$ cat src/rtl/mdu_iter_if.sv
// Request/response bundle between the datapath and the iterative multiply/divide unit.
// The datapath drives the request side; the unit returns status and the HI/LO registers.
interface mdu_iter_if #(
    parameter int unsigned WIDTH = 32
);
    logic             start;
    logic [2:0]       op;
    logic [WIDTH-1:0] A;
    logic [WIDTH-1:0] B;
    logic             busy;
    logic             done;
    logic [WIDTH-1:0] hi;
    logic [WIDTH-1:0] lo;

    modport master (
        output start, op, A, B,
        input  busy, done, hi, lo
    );

    modport slave (
        input  start, op, A, B,
        output busy, done, hi, lo
    );
endinterface

$ cat src/rtl/mdu_iter.sv
// Iterative multiply/divide unit that owns the HI/LO registers.
// It handles one bit per cycle (shift-add multiply, restoring divide) and then applies a sign fix-up.
module mdu_iter #(
    parameter int unsigned WIDTH = 32,
    parameter int unsigned CNT_W = 5
) (
    input logic       clk,
    input logic       reset,
    mdu_iter_if.slave bus
);
    typedef enum logic [1:0] {StIdle, StRun, StFix} state_e;

    localparam logic [CNT_W-1:0] LastCnt = CNT_W'(WIDTH - 1);

    state_e             state_q, state_d;
    logic [CNT_W-1:0]   cnt_q, cnt_d;
    logic [2*WIDTH-1:0] acc_q, acc_d;
    logic [WIDTH-1:0]   opnd_q, opnd_d;
    logic [WIDTH-1:0]   hi_q, hi_d;
    logic [WIDTH-1:0]   lo_q, lo_d;
    logic               is_div_q, is_div_d;
    logic               res_neg_q, res_neg_d;
    logic               rem_neg_q, rem_neg_d;
    logic               done_q, done_d;

    logic               signed_op;
    logic               sign_xor;
    logic [WIDTH-1:0]   abs_a, abs_b;
    logic [WIDTH:0]     add_sum;
    logic [WIDTH:0]     shl;
    logic [WIDTH:0]     trial;
    logic [2*WIDTH-1:0] prod_fix;
    logic [WIDTH-1:0]   quo_fix, rem_fix;

    assign signed_op = bus.op[0];
    assign sign_xor  = bus.A[WIDTH-1] ^ bus.B[WIDTH-1];
    assign abs_a     = (signed_op && bus.A[WIDTH-1]) ? -bus.A : bus.A;
    assign abs_b     = (signed_op && bus.B[WIDTH-1]) ? -bus.B : bus.B;

    // Multiply: acc holds {partial product, remaining multiplier bits}.
    assign add_sum = {1'b0, acc_q[2*WIDTH-1:WIDTH]} + (acc_q[0] ? {1'b0, opnd_q} : '0);

    // Divide: acc holds {partial remainder, remaining dividend / growing quotient}.
    assign shl   = {acc_q[2*WIDTH-1:WIDTH], acc_q[WIDTH-1]};
    assign trial = shl - {1'b0, opnd_q};

    assign prod_fix = res_neg_q ? -acc_q : acc_q;
    assign quo_fix  = res_neg_q ? -acc_q[WIDTH-1:0] : acc_q[WIDTH-1:0];
    assign rem_fix  = rem_neg_q ? -acc_q[2*WIDTH-1:WIDTH] : acc_q[2*WIDTH-1:WIDTH];

    always_comb begin
        state_d   = state_q;
        cnt_d     = cnt_q;
        acc_d     = acc_q;
        opnd_d    = opnd_q;
        hi_d      = hi_q;
        lo_d      = lo_q;
        is_div_d  = is_div_q;
        res_neg_d = res_neg_q;
        rem_neg_d = rem_neg_q;
        done_d    = 1'b0;

        unique case (state_q)
            StIdle: begin
                if (bus.start) begin
                    case (bus.op)
                        3'b000, 3'b001: begin
                            acc_d     = {{WIDTH{1'b0}}, abs_b};
                            opnd_d    = abs_a;
                            is_div_d  = 1'b0;
                            res_neg_d = signed_op & sign_xor;
                            rem_neg_d = 1'b0;
                            cnt_d     = '0;
                            state_d   = StRun;
                        end
                        3'b010, 3'b011: begin
                            acc_d     = {{WIDTH{1'b0}}, abs_a};
                            opnd_d    = abs_b;
                            is_div_d  = 1'b1;
                            res_neg_d = signed_op & sign_xor;
                            rem_neg_d = signed_op & bus.A[WIDTH-1];
                            cnt_d     = '0;
                            state_d   = StRun;
                        end
                        3'b100:  hi_d = bus.A;
                        3'b101:  lo_d = bus.A;
                        default: ;
                    endcase
                end
            end
            StRun: begin
                if (is_div_q) begin
                    // No borrow out of the trial subtraction means the divisor fits.
                    if (!trial[WIDTH]) begin
                        acc_d = {trial[WIDTH-1:0], acc_q[WIDTH-2:0], 1'b1};
                    end else begin
                        acc_d = {shl[WIDTH-1:0], acc_q[WIDTH-2:0], 1'b0};
                    end
                end else begin
                    acc_d = {add_sum, acc_q[WIDTH-1:1]};
                end
                cnt_d = cnt_q + 1'b1;
                if (cnt_q == LastCnt) begin
                    state_d = StFix;
                end
            end
            StFix: begin
                if (!is_div_q) begin
                    hi_d = prod_fix[2*WIDTH-1:WIDTH];
                    lo_d = prod_fix[WIDTH-1:0];
                end else if (opnd_q != '0) begin
                    // A zero divisor leaves HI/LO untouched but still completes.
                    hi_d = rem_fix;
                    lo_d = quo_fix;
                end
                done_d  = 1'b1;
                state_d = StIdle;
            end
            default: state_d = StIdle;
        endcase
    end

    always_ff @(posedge clk or negedge reset) begin
        if (!reset) begin
            state_q   <= StIdle;
            cnt_q     <= '0;
            acc_q     <= '0;
            opnd_q    <= '0;
            hi_q      <= '0;
            lo_q      <= '0;
            is_div_q  <= 1'b0;
            res_neg_q <= 1'b0;
            rem_neg_q <= 1'b0;
            done_q    <= 1'b0;
        end else begin
            state_q   <= state_d;
            cnt_q     <= cnt_d;
            acc_q     <= acc_d;
            opnd_q    <= opnd_d;
            hi_q      <= hi_d;
            lo_q      <= lo_d;
            is_div_q  <= is_div_d;
            res_neg_q <= res_neg_d;
            rem_neg_q <= rem_neg_d;
            done_q    <= done_d;
        end
    end

    assign bus.busy = (state_q != StIdle);
    assign bus.done = done_q;
    assign bus.hi   = hi_q;
    assign bus.lo   = lo_q;
endmodule

$ cat src/flat_wrapper.sv
// flat-port wrapper written by rule: the top's interface ports become plain ports
module mdu_iter_flat 
#(
    parameter int unsigned WIDTH = 32,
    parameter int unsigned CNT_W = 5
)
  (clk, reset, bus_start, bus_op, bus_A, bus_B, bus_busy, bus_done, bus_hi, bus_lo);
  mdu_iter_if #(.WIDTH(WIDTH)) bus_i ();
  input logic clk;
  input logic reset;
  input wire logic [$bits(bus_i.start)-1:0] bus_start;
  input wire logic [$bits(bus_i.op)-1:0] bus_op;
  input wire logic [$bits(bus_i.A)-1:0] bus_A;
  input wire logic [$bits(bus_i.B)-1:0] bus_B;
  output wire logic [$bits(bus_i.busy)-1:0] bus_busy;
  output wire logic [$bits(bus_i.done)-1:0] bus_done;
  output wire logic [$bits(bus_i.hi)-1:0] bus_hi;
  output wire logic [$bits(bus_i.lo)-1:0] bus_lo;
  assign bus_i.start = bus_start;
  assign bus_i.op = bus_op;
  assign bus_i.A = bus_A;
  assign bus_i.B = bus_B;
  assign bus_busy = bus_i.busy;
  assign bus_done = bus_i.done;
  assign bus_hi = bus_i.hi;
  assign bus_lo = bus_i.lo;
  mdu_iter #(.WIDTH(WIDTH), .CNT_W(CNT_W)) u_core (.clk(clk), .reset(reset), .bus(bus_i));
endmodule
$ cat config.mk
export PLATFORM = asap7
export DESIGN_NAME = mdu_iter_flat
export DESIGN_NICKNAME = d
export VERILOG_FILES = /design/src/rtl/mdu_iter_if.sv /design/src/rtl/mdu_iter.sv /design/src/flat_wrapper.sv
export SDC_FILE = /design/constraint.sdc
export NUM_CORES = 1
export LEC_CHECK = 0
export BUFFER_PORTS_ARGS = -buffer_cell BUFx2_ASAP7_75t_R
export CORE_UTILIZATION = 25
export CORNER = WC
export CTS_CLUSTER_DIAMETER = 40
export DETAILED_ROUTE_END_ITERATION = 10
export GPL_TIMING_DRIVEN = 1
export PLACE_DENSITY = 0.44
export SYNTH_ARGS = -nofsm -noshare
export SYNTH_HDL_FRONTEND = slang
export SYNTH_SLANG_ARGS = --single-unit
export TNS_END_PERCENT = 30
$ cat constraint.sdc
# times in ps, capacitances in fF
create_clock -name clk -period 2520 [get_ports clk]
set_input_delay 504 -clock clk [delete_from_list [all_inputs] [get_ports clk]]
set_output_delay 504 -clock clk [all_outputs]
set_load 1 [all_outputs]
==> results of run 1 <==
==> layout make-up <==
class	instances	area, µm²
clock buffers	18	5.38
flip-flops and latches	171	64.8
clock inverters	14	3.09
repair buffers	192	14.3
tie cells	171	7.48
fillers	4931	789
multi-input cells	1671	188
inverters	166	7.29
well taps	306	8.92
==> critical path, stage by stage <==
cell and delay [ps]:
BUFx2 29, OR5x1 89, OR4x1 81, OR4x1 93
OR5x1 96, OR4x1 78, OR4x1 88, OR3x1 54
AO21x1 41, OAI21x1 21, AO21x1 31, OA211x2 40
==> logic make-up after synthesis <==
group,after synthesis,share of synthesized area (%)
compound gates,705,29.0
flops,171,23.7
fa+ha+maj,43,2.11
simple gates,655,22.0
buf+inv,353,7.62
xor+xnor,268,15.7
other cells,1,0.0160
==> state kept, by name, summed over array words and instances, names as in the netlist <==
signal,count
u_core.acc_q,64
u_core.opnd_q,32
u_core.cnt_q,5
u_core.res_neg_q,1
u_core.bus.done,1
u_core.is_div_q,1
u_core.rem_neg_q,1
u_core.bus.hi,32
u_core.bus.lo,32
u_core.state_q,2
==> how the worst max path moves through the flow <==
| stage | cells past startpoint | slack (ps) | from | to |
|---|---|---|---|---|
| detailed placement | 12 | 1248 | bus_B[3] | u_core.acc_q[31]$_DFFE_PN0P_ |
| CTS | 12 | 1370 | bus_B[3] | u_core.acc_q[31]$_DFFE_PN0P_ |
| global route | 12 | 1351 | bus_B[3] | u_core.acc_q[31]$_DFFE_PN0P_ |
| floorplan | 12 | 1324 | bus_B[4] | u_core.acc_q[31]$_DFFE_PN0P_ |
| finish | 12 | 1350 | bus_B[3] | u_core.acc_q[31]$_DFFE_PN0P_ |
| global placement | 12 | 1253 | bus_B[3] | u_core.acc_q[31]$_DFFE_PN0P_ |
==> power by group through the flow <==
stage / sequential, mW / clock (mW) / combinational [mW]
global placement: 0.165 / 0 / 0.625
floorplan: 0.135 / 0 / 0.562
finish: 0.164 / 0.0745 / 0.629
global route: 0.167 / 0.0776 / 0.653
detailed placement: 0.165 / 0 / 0.625
CTS: 0.164 / 0.0753 / 0.627
==> cells in the final DEF (no fill, tap or decap), drive strengths merged, types with 9 or more instances in the layout <==
| cell type | netlist | layout |
|---|---|---|
| AO222 | 15 | 15 |
| BUF | 187 | 210 |
| AO221 | 24 | 24 |
| AO21 | 206 | 206 |
| NAND2 | 105 | 105 |
| XNOR2 | 243 | 243 |
| OA21 | 117 | 117 |
| DFFASRHQN | 171 | 171 |
| INV | 166 | 173 |
| NOR3 | 9 | 9 |
| AOI21 | 87 | 87 |
| NOR2 | 63 | 63 |
| OAI22 | 21 | 21 |
| OA211 | 125 | 125 |
| XOR2 | 25 | 25 |
| OAI21 | 25 | 25 |
| AO32 | 27 | 27 |
| OR4 | 37 | 37 |
| AND3 | 71 | 71 |
| OA22 | 26 | 26 |
| OR3 | 89 | 89 |
| MAJ | 41 | 41 |
| OR5 | 18 | 18 |
| AO22 | 9 | 9 |
| TIEHI | 1 | 171 |
| AND4 | 30 | 30 |
| AND2 | 155 | 155 |
| AND5 | 22 | 22 |
| OR2 | 55 | 55 |
==> per-layer routing <==
layer / share of wire (%) / up-vias
M1: - / 7992
M2: 40 / 13400
M3: 50 / 1463
M4: 7.2 / 191
M5: 2.2 / 12
M6: 0.021 / 12
M7: 0.13 / -
==> impl_metrics.toml, run 1 <==
[route]
wl_m2_um = 3810
drc = 0
wl_m3_um = 4820
first_pass_iters = 4
wl_m4_um = 689
wl_per_cell_um = 3.52
viasPerCell = 8.51
routed_wl_um = 9550
detail-route-antenna-nets = 0
drt_iter0_markers = 604
vias = 23100

[power_and_ir_drop]
leakagePower_nw = 3000
swShare_pct = 42.7
seqPwrFrac_pct = 18.9
p_comb_share_pct = 72.5
power.net_switching_mw = 0.370
power_mw = 0.868
power.internal_mw = 0.494
power_density_nw_per_um2 = 2900
irDropWorstVdd_uv = 720
pwr-share-clk_pct = 8.6

[global_route]
grt_pass1_vias = 19500
busiest_layer = "M2"
grt_pass1_wl_um = 13300
grt_use_total_pct = 9.09
gr-usage-m2_pct = 21.1
m3_usage_pct = 19.1
grtUsagem4_pct = 1.97
grt_max_degree = 94
grt_overflow = 0

[synth]
synth_commonest_cells = "XNOR2x2 (243), AO21x1 (206), BUFx2 (187), DFFASRHQNx1 (171), INVx1 (166)"
synth.area.top_cells = "DFFASRHQNx1 (24%), XNOR2x2 (14%), AO21x1 (6.6%)"
yosysWarnings = 1
netlist_area_um2 = 274
ys_types = 39
synth_area_per_cell_um2 = 0.125
synth.top_cell.area_share_pct = 23.7
syn_inst = 2196
synth-seq-area-share_pct = 23.7
synth_most_common_cell = "XNOR2x2"
yosysTopAreaCell = "DFFASRHQNx1"
asyncSetResetFlopFracSynth_pct = 100
ys_ff_latch = 171
synthFlopType = "DFFASRHQNx1"

[clock_network]
postCtsSetupRepairBufs = 0
postCtsHoldBufs = 0
tritoncts = "built"
clk_path_buf_depth = 2
cts_resized = 0
numCtsBuffers = 17
clk-insertion-delay-late_ps = 134
cts_root_buf = "BUFx8"
htreeDepth = 4
cts.clk_slew.worst_paths_ps = 23
cts_sinks = 171

[floorplan]
io_pins = 136
die_x_um = 35.1
die_area_um2 = 1230
num_rows = 122
fp.coreArea_um2 = 1090
start_util_pct = 25.2
die_h_um = 35.1

[finish]
drive_above_1_share_pct = 43.4
fin_cells = 2709
fin_area_um2 = 300
syn2layout_area_growth_pct = 9.34
n_antenna_cell = 0
fin_util_pct = 27.5
final_nets = 2462

[hold_path]
hold_depth = 1
worstHoldPathType = "reg2reg"
hold_end = "u_core.bus.lo[21]$_DFFE_PN0P_"
hp-start = "u_core.bus.lo[21]$_DFFE_PN0P_"

[timing]
tightest_slew_ps = 285
relSlewSlack_pct = 10.8
fmax_ghz = 0.855
slew_viol_final = 0
tns_ps = 0
post-route-min-period_ps = 1170
whs_ps = 83.6
finalHoldViolCount = 0
setup_viol = 0
skew_ps = 22.6
fin_ws_ps = 1350
rsz0062_at_grt = "false"
fin_crit_sh_pct = 46.4

[worst_setup_path]
r2r_slack_ps = 1459
crit_arrival_ps = 1249
critical_path_class = "in2reg"
rr_startpoint = "u_core.acc_q[35]$_DFFE_PN0P_"
start_kind = "primary input"
r2r_end = "u_core.acc_q[39]$_DFFE_PN0P_"
cp_max_fo = 5
worstRegToRegCells = 12
required_ps = 2599
end_kind = "register"

[place]
numPortBuffers = 135
place.gp.congestion = 0.596
dp.cells = 2677
pre_cts_ws_ps = 1248
dp_hpwl_um = 7270
place_area_um2 = 291

[status]
status = "finished clean"

[run]
drv_cap = 0
No activity file was read; power rests on OpenSTA's default activity.
==> run 2, diff against run 1 <==
PLACE_DENSITY = 0.45   (was 0.44)
clock period = 945 ps   (was 2520 ps; I/O delays follow)
==> impl_metrics.toml, run 2 (synthesis results as in run 1) <==
[route]
first_pass_iters = 5
detail-route-antenna-nets = 0
vias = 23200
drt_iter0_markers = 544
wl_m4_um = 658
viasPerCell = 8.45
routed_wl_um = 9460
drc = 0
wl_m3_um = 4770
wl_m2_um = 3810
wl_per_cell_um = 3.44

[finish]
n_antenna_cell = 0
final_common_cell = "XNOR2x2"
syn2layout_area_growth_pct = 10.4
final_nets = 2500
drive_above_1_share_pct = 44.3
mostFrequentLayoutCells = "XNOR2x2 (243), BUFx2 (214), AO21x1 (204)"
largest_register_ffs = 64
largest_register = "u_core.acc_q"

[timing]
tightest_slew_ps = 306
fin_crit_sh_pct = 95.1
skew_ps = 12.3
rsz0062_at_grt = "false"
finalHoldViolCount = 0
relSlewSlack_pct = 4.47
post-route-min-period_ps = 899
tns_ps = 0
slew_viol_final = 0
setup_viol = 0
fin_ws_ps = 45.9
fmax_ghz = 1.11

[clock_network]
numCtsBuffers = 17
cts.clk_slew.worst_paths_ps = 23
cts_root_buf = "BUFx8"
htreeDepth = 4
clk-insertion-delay-late_ps = 125
cts_resized = 0
postCtsSetupRepairBufs = 0
cts_sinks = 171
tritoncts = "built"
clk_path_buf_depth = 2
postCtsHoldBufs = 0

[floorplan]
die_h_um = 35.1
die_area_um2 = 1230
die_x_um = 35.1
num_rows = 122
fp.coreArea_um2 = 1090
io_pins = 136
start_util_pct = 25.2

[worst_setup_path]
slowest_delay_ps = 119
end_kind = "register"
crit_chain = "INVx1 -> AND2x2 -> FAx1 -> AO21x1 -> AO211x2 -> AND2x2 -> AO21x1 -> AO221x1 -> AND2x2 -> OR3x1 -> BUFx6f -> AND3x1 -> XNOR2x2 -> AO222x2"
critPathBufInv = 2
cp_max_fo = 29
crit_arrival_ps = 1007
critical_path_class = "reg2reg"
path_common_cell = "AND2x2"
start_kind = "register"
required_ps = 1052
critPathTopFamily = "compound AO/OA/AOI/OAI gates"
cpMaxStageDelayCell = "DFFASRHQNx1"

[global_route]
grt_pass1_vias = 20000
grt_max_degree = 94
grt_use_total_pct = 9.02
grt_overflow = 0
grt_pass1_wl_um = 13300

[place]
place.gp.congestion = 0.601
numPortBuffers = 135
pre_cts_ws_ps = 12.6
dp_hpwl_um = 7320

[run]
drv_cap = 0

[power_and_ir_drop]
power_density_nw_per_um2 = 7670
power_mw = 2.32
irDropWorstVdd_uv = 2340
leakagePower_nw = 3050

[hold_path]
worstHoldPathType = "in2async"

[status]
status = "finished clean"
run 2: worst register-to-register path, stage delays in order (launching register included):
cell         delay (ps)
DFFASRHQNx1         119
INVx1                42
AND2x2               44
FAx1                 51
AO21x1               49
AO211x2              51
AND2x2               32
AO21x1               51
AO221x1              75
AND2x2               44
OR3x1                67
BUFx6f               61
AND3x1               82
XNOR2x2              54
AO222x2              63
run 2: routing by layer:
layer / vias up / share of wire, % / global-route usage, %
M1: 8067 / - / -
M2: 13600 / 40 / 21.1
M3: 1394 / 50 / 18.9
M4: 150 / 7.0 / 1.76
M5: 0 / 2.3 / 1.84
M6: 0 / 0 / 0
M7: - / 0 / 0
run 2: worst paths after layout:
kind / startpoint / slack [ps] / depth (start not counted) / endpoint
min in group clk: u_core.bus.hi[21]$_DFFE_PN0P_ / 83 / 1 / u_core.bus.hi[21]$_DFFE_PN0P_
setup / recovery: u_core.opnd_q[0]$_DFFE_PN0P_ / 46 / 14 / u_core.acc_q[39]$_DFFE_PN0P_
hold reg to reg: u_core.bus.hi[21]$_DFFE_PN0P_ / 83 / 1 / u_core.bus.hi[21]$_DFFE_PN0P_
max in group asynchronous: reset / 644 / 2 / u_core.acc_q[28]$_DFFE_PN0P_
setup reg to reg: u_core.opnd_q[0]$_DFFE_PN0P_ / 46 / 14 / u_core.acc_q[39]$_DFFE_PN0P_
hold / removal: reset / 74 / 1 / u_core.cnt_q[2]$_DFFE_PN0P_
run 2: area by class of cell:
cell class	count	area, µm²
sequential	171	64.8
tap	306	8.92
clock buffer	21	5.93
clock inverter	11	2.19
tie	171	7.48
fill	5029	786
timing repair buffer	230	17.6
inverter	166	7.29
multi-input combinational	1671	188
run 2: power breakdown:
group | internal, mW | switching (mW) | total (mW) | leakage (nW)
Combinational | 0.931 | 0.772 | 1.71 | 2470
Sequential | 0.292 | 0.127 | 0.419 | 434
Clock | 0.111 | 0.0834 | 0.195 | 148
run 2: stage by stage:
step / hold WS [ps] / util (%) / instance area [µm²] / std cells
floorplan: 80.7 / - / 282 / 2366
global placement: 83.8 / 27.0 / 294 / 2715
detailed placement: 83.9 / 27.0 / 294 / 2715
CTS: 67.8 / 27.8 / 303 / 2747
global route: 69.4 / 27.8 / 303 / 2747
finish: 73.9 / 27.8 / 303 / 2747
==> run 3, diff against run 2 <==
ABC_AREA = 1   (was not set)
BUFFER_PORTS_ARGS = -buffer_cell BUFx3_ASAP7_75t_R   (was -buffer_cell BUFx2_ASAP7_75t_R)
==> impl_metrics.toml, run 3 <==
[global_route]
grt_use_total_pct = 9.33
grt_pass1_vias = 22600
grt_max_degree = 63
grt_pass1_wl_um = 15700
grt_overflow = 0

[synth]
synth_most_common_cell = "INVx1"
ys_types = 41
yosysWarnings = 1
synth.top_cell.area_share_pct = 20.2
yosysTopAreaCell = "DFFASRHQNx1"
syn_inst = 2892
synth_commonest_cells = "INVx1 (429), NOR2x1 (369), AO21x1 (292), NAND2x1 (267), AOI21x1 (259)"
netlist_area_um2 = 321
synth_area_per_cell_um2 = 0.111
asyncSetResetFlopFracSynth_pct = 100
synth.area.top_cells = "DFFASRHQNx1 (20%), NOR2x1 (10%), AOI21x1 (9.4%)"
synthFlopType = "DFFASRHQNx1"
ys_ff_latch = 171
synth-seq-area-share_pct = 20.2

[place]
numPortBuffers = 135
place.gp.congestion = 0.618
place_area_um2 = 343
pre_cts_ws_ps = 162
dp_hpwl_um = 9370

[route]
wl_m2_um = 4790
viasPerCell = 7.71
drt_iter0_markers = 383
first_pass_iters = 4
drc = 0
wl_m4_um = 786
vias = 26700
routed_wl_um = 11400
wl_per_cell_um = 3.28
detail-route-antenna-nets = 0
wl_m3_um = 5600

[timing]
tightest_slew_ps = 294
whs_ps = 75.7
slew_viol_final = 0
fmax_ghz = 1.25
skew_ps = 13.0
post-route-min-period_ps = 800
rsz0062_at_grt = "false"
finalHoldViolCount = 0
tns_ps = 0
setup_viol = 0
relSlewSlack_pct = 8.25
fin_crit_sh_pct = 84.7
fin_ws_ps = 145

[floorplan]
die_h_um = 37.9
die_area_um2 = 1430
start_util_pct = 25.2
num_rows = 132
io_pins = 136
fp.coreArea_um2 = 1280
die_x_um = 37.9

[clock_network]
clk-insertion-delay-late_ps = 127
cts_resized = 0
postCtsHoldBufs = 0
cts.clk_slew.worst_paths_ps = 24
cts_sinks = 171
htreeDepth = 4
tritoncts = "built"
cts_root_buf = "BUFx8"
clk_path_buf_depth = 2
postCtsSetupRepairBufs = 0
numCtsBuffers = 17

[worst_setup_path]
endpoint = "u_core.acc_q[36]$_DFFE_PN0P_"
crit_arrival_ps = 887
cpMaxStageDelayCell = "DFFASRHQNx1"
critPathTopFamily = "simple AND/OR/NAND/NOR gates"
crit_chain = "INVx1 -> NOR2x1 -> FAx1 -> OAI21x1 -> AOI21x1 -> NAND2x1 -> AOI21x1 -> OAI21x1 -> NAND3x1 -> AND2x2 -> AND3x1 -> OAI21x1 -> NAND2x1"
required_ps = 1032
r2r_slack_ps = 145
start_kind = "register"
r2r_end = "u_core.acc_q[36]$_DFFE_PN0P_"
slowest_delay_ps = 130
critPathBufInv = 1
cp_max_fo = 19
worstRegToRegCells = 13
rr_startpoint = "u_core.acc_q[31]$_DFFE_PN0P_"
cp.depth = 13
path_common_cell = "OAI21x1"
startpoint = "u_core.acc_q[31]$_DFFE_PN0P_"
end_kind = "register"
critical_path_class = "reg2reg"

[finish]
largest_register = "u_core.acc_q"
largest_register_ffs = 64
final_common_cell = "INVx1"
mostFrequentLayoutCells = "INVx1 (422), NOR2x1 (369), AO21x1 (291)"
drive_above_1_share_pct = 21.1
fin_util_pct = 27.4
fin_area_um2 = 350
final_nets = 3196
syn2layout_area_growth_pct = 8.95
n_antenna_cell = 0

[power_and_ir_drop]
irDropWorstVdd_uv = 2580
leakagePower_nw = 3430
power_density_nw_per_um2 = 7150

[run]
drv_cap = 0

[hold_path]
worstHoldPathType = "in2async"

[status]
status = "finished clean"
-- run 3: changes by cell type in the layout (fill, tap and decap cells not counted), sizes merged, moves of 51 or more --
cell / change
OAI21: +212
NOR2: +314
XNOR2: -205
OA211: -124
XOR2: +92
AOI21: +172
NAND2: +175
AO21: +86
OR2: -51
INV: +271
OA21: -51
-- run 3: cells by family after synthesis --
| kind of cell | Yosys count | synth area share, % |
|---|---|---|
| compound gates | 943 | 32.1 |
| xor+xnor | 155 | 7.74 |
| fa+ha+maj | 2 | 0.127 |
| buf+inv | 602 | 10.3 |
| flops | 171 | 20.2 |
| other cells | 1 | 0.0136 |
| simple gates | 1018 | 29.5 |
-- run 3: power breakdown --
part	internal [mW]	switching [mW]	total, mW
registers	0.295	0.131	0.426
clock network	0.109	0.0846	0.194
logic	0.767	1.11	1.88
total	1.17	1.33	2.50
-- run 3: how the worst min path moves through the flow --
stage                                         end  cells after the start                          start
global route          u_core.cnt_q[4]$_DFFE_PN0P_                      1                          reset
detailed placement  u_core.bus.lo[27]$_DFFE_PN0P_                      1  u_core.bus.lo[27]$_DFFE_PN0P_
global placement    u_core.bus.lo[25]$_DFFE_PN0P_                      1  u_core.bus.lo[25]$_DFFE_PN0P_
floorplan           u_core.bus.hi[17]$_DFFE_PN0P_                      1  u_core.bus.hi[17]$_DFFE_PN0P_
finish                u_core.cnt_q[4]$_DFFE_PN0P_                      1                          reset
CTS                  u_core.acc_q[12]$_DFFE_PN0P_                      1                          reset
-- run 3: stage by stage --
step,power (mW),cells
floorplan,1.99,3062
global placement,2.31,3436
detailed placement,2.30,3436
CTS,2.50,3466
global route,2.60,3466
finish,2.50,3466
-- run 3: layer usage --
metal	part of all wire, %	up-vias	GRT usage, %
M3	49	1327	19.2
M7	0	-	0
M1	-	9661	-
M6	0	0	0
M2	42	15600	22.6
M5	1.6	0	1.26
M4	6.9	157	2.17
-- run 3: area by class of cell --
type	count	area (µm²)
Fill cell	6243	926
Timing Repair Buffer	209	17.8
Clock buffer	20	5.86
Inverter	436	19.4
Multi-Input combinational cell	2118	223
Clock inverter	10	1.65
Sequential cell	171	64.8
Tap cell	331	9.65
Tie cell	171	7.48
-- run 3: worst register-to-register path, stage by stage, from the launching register on --
cell	delay, ps
DFFASRHQNx1	130
INVx1	54
NOR2x1	34
FAx1	76
OAI21x1	37
AOI21x1	52
NAND2x1	37
AOI21x1	38
OAI21x1	34
NAND3x1	38
AND2x2	113
AND3x1	77
OAI21x1	18
NAND2x1	24
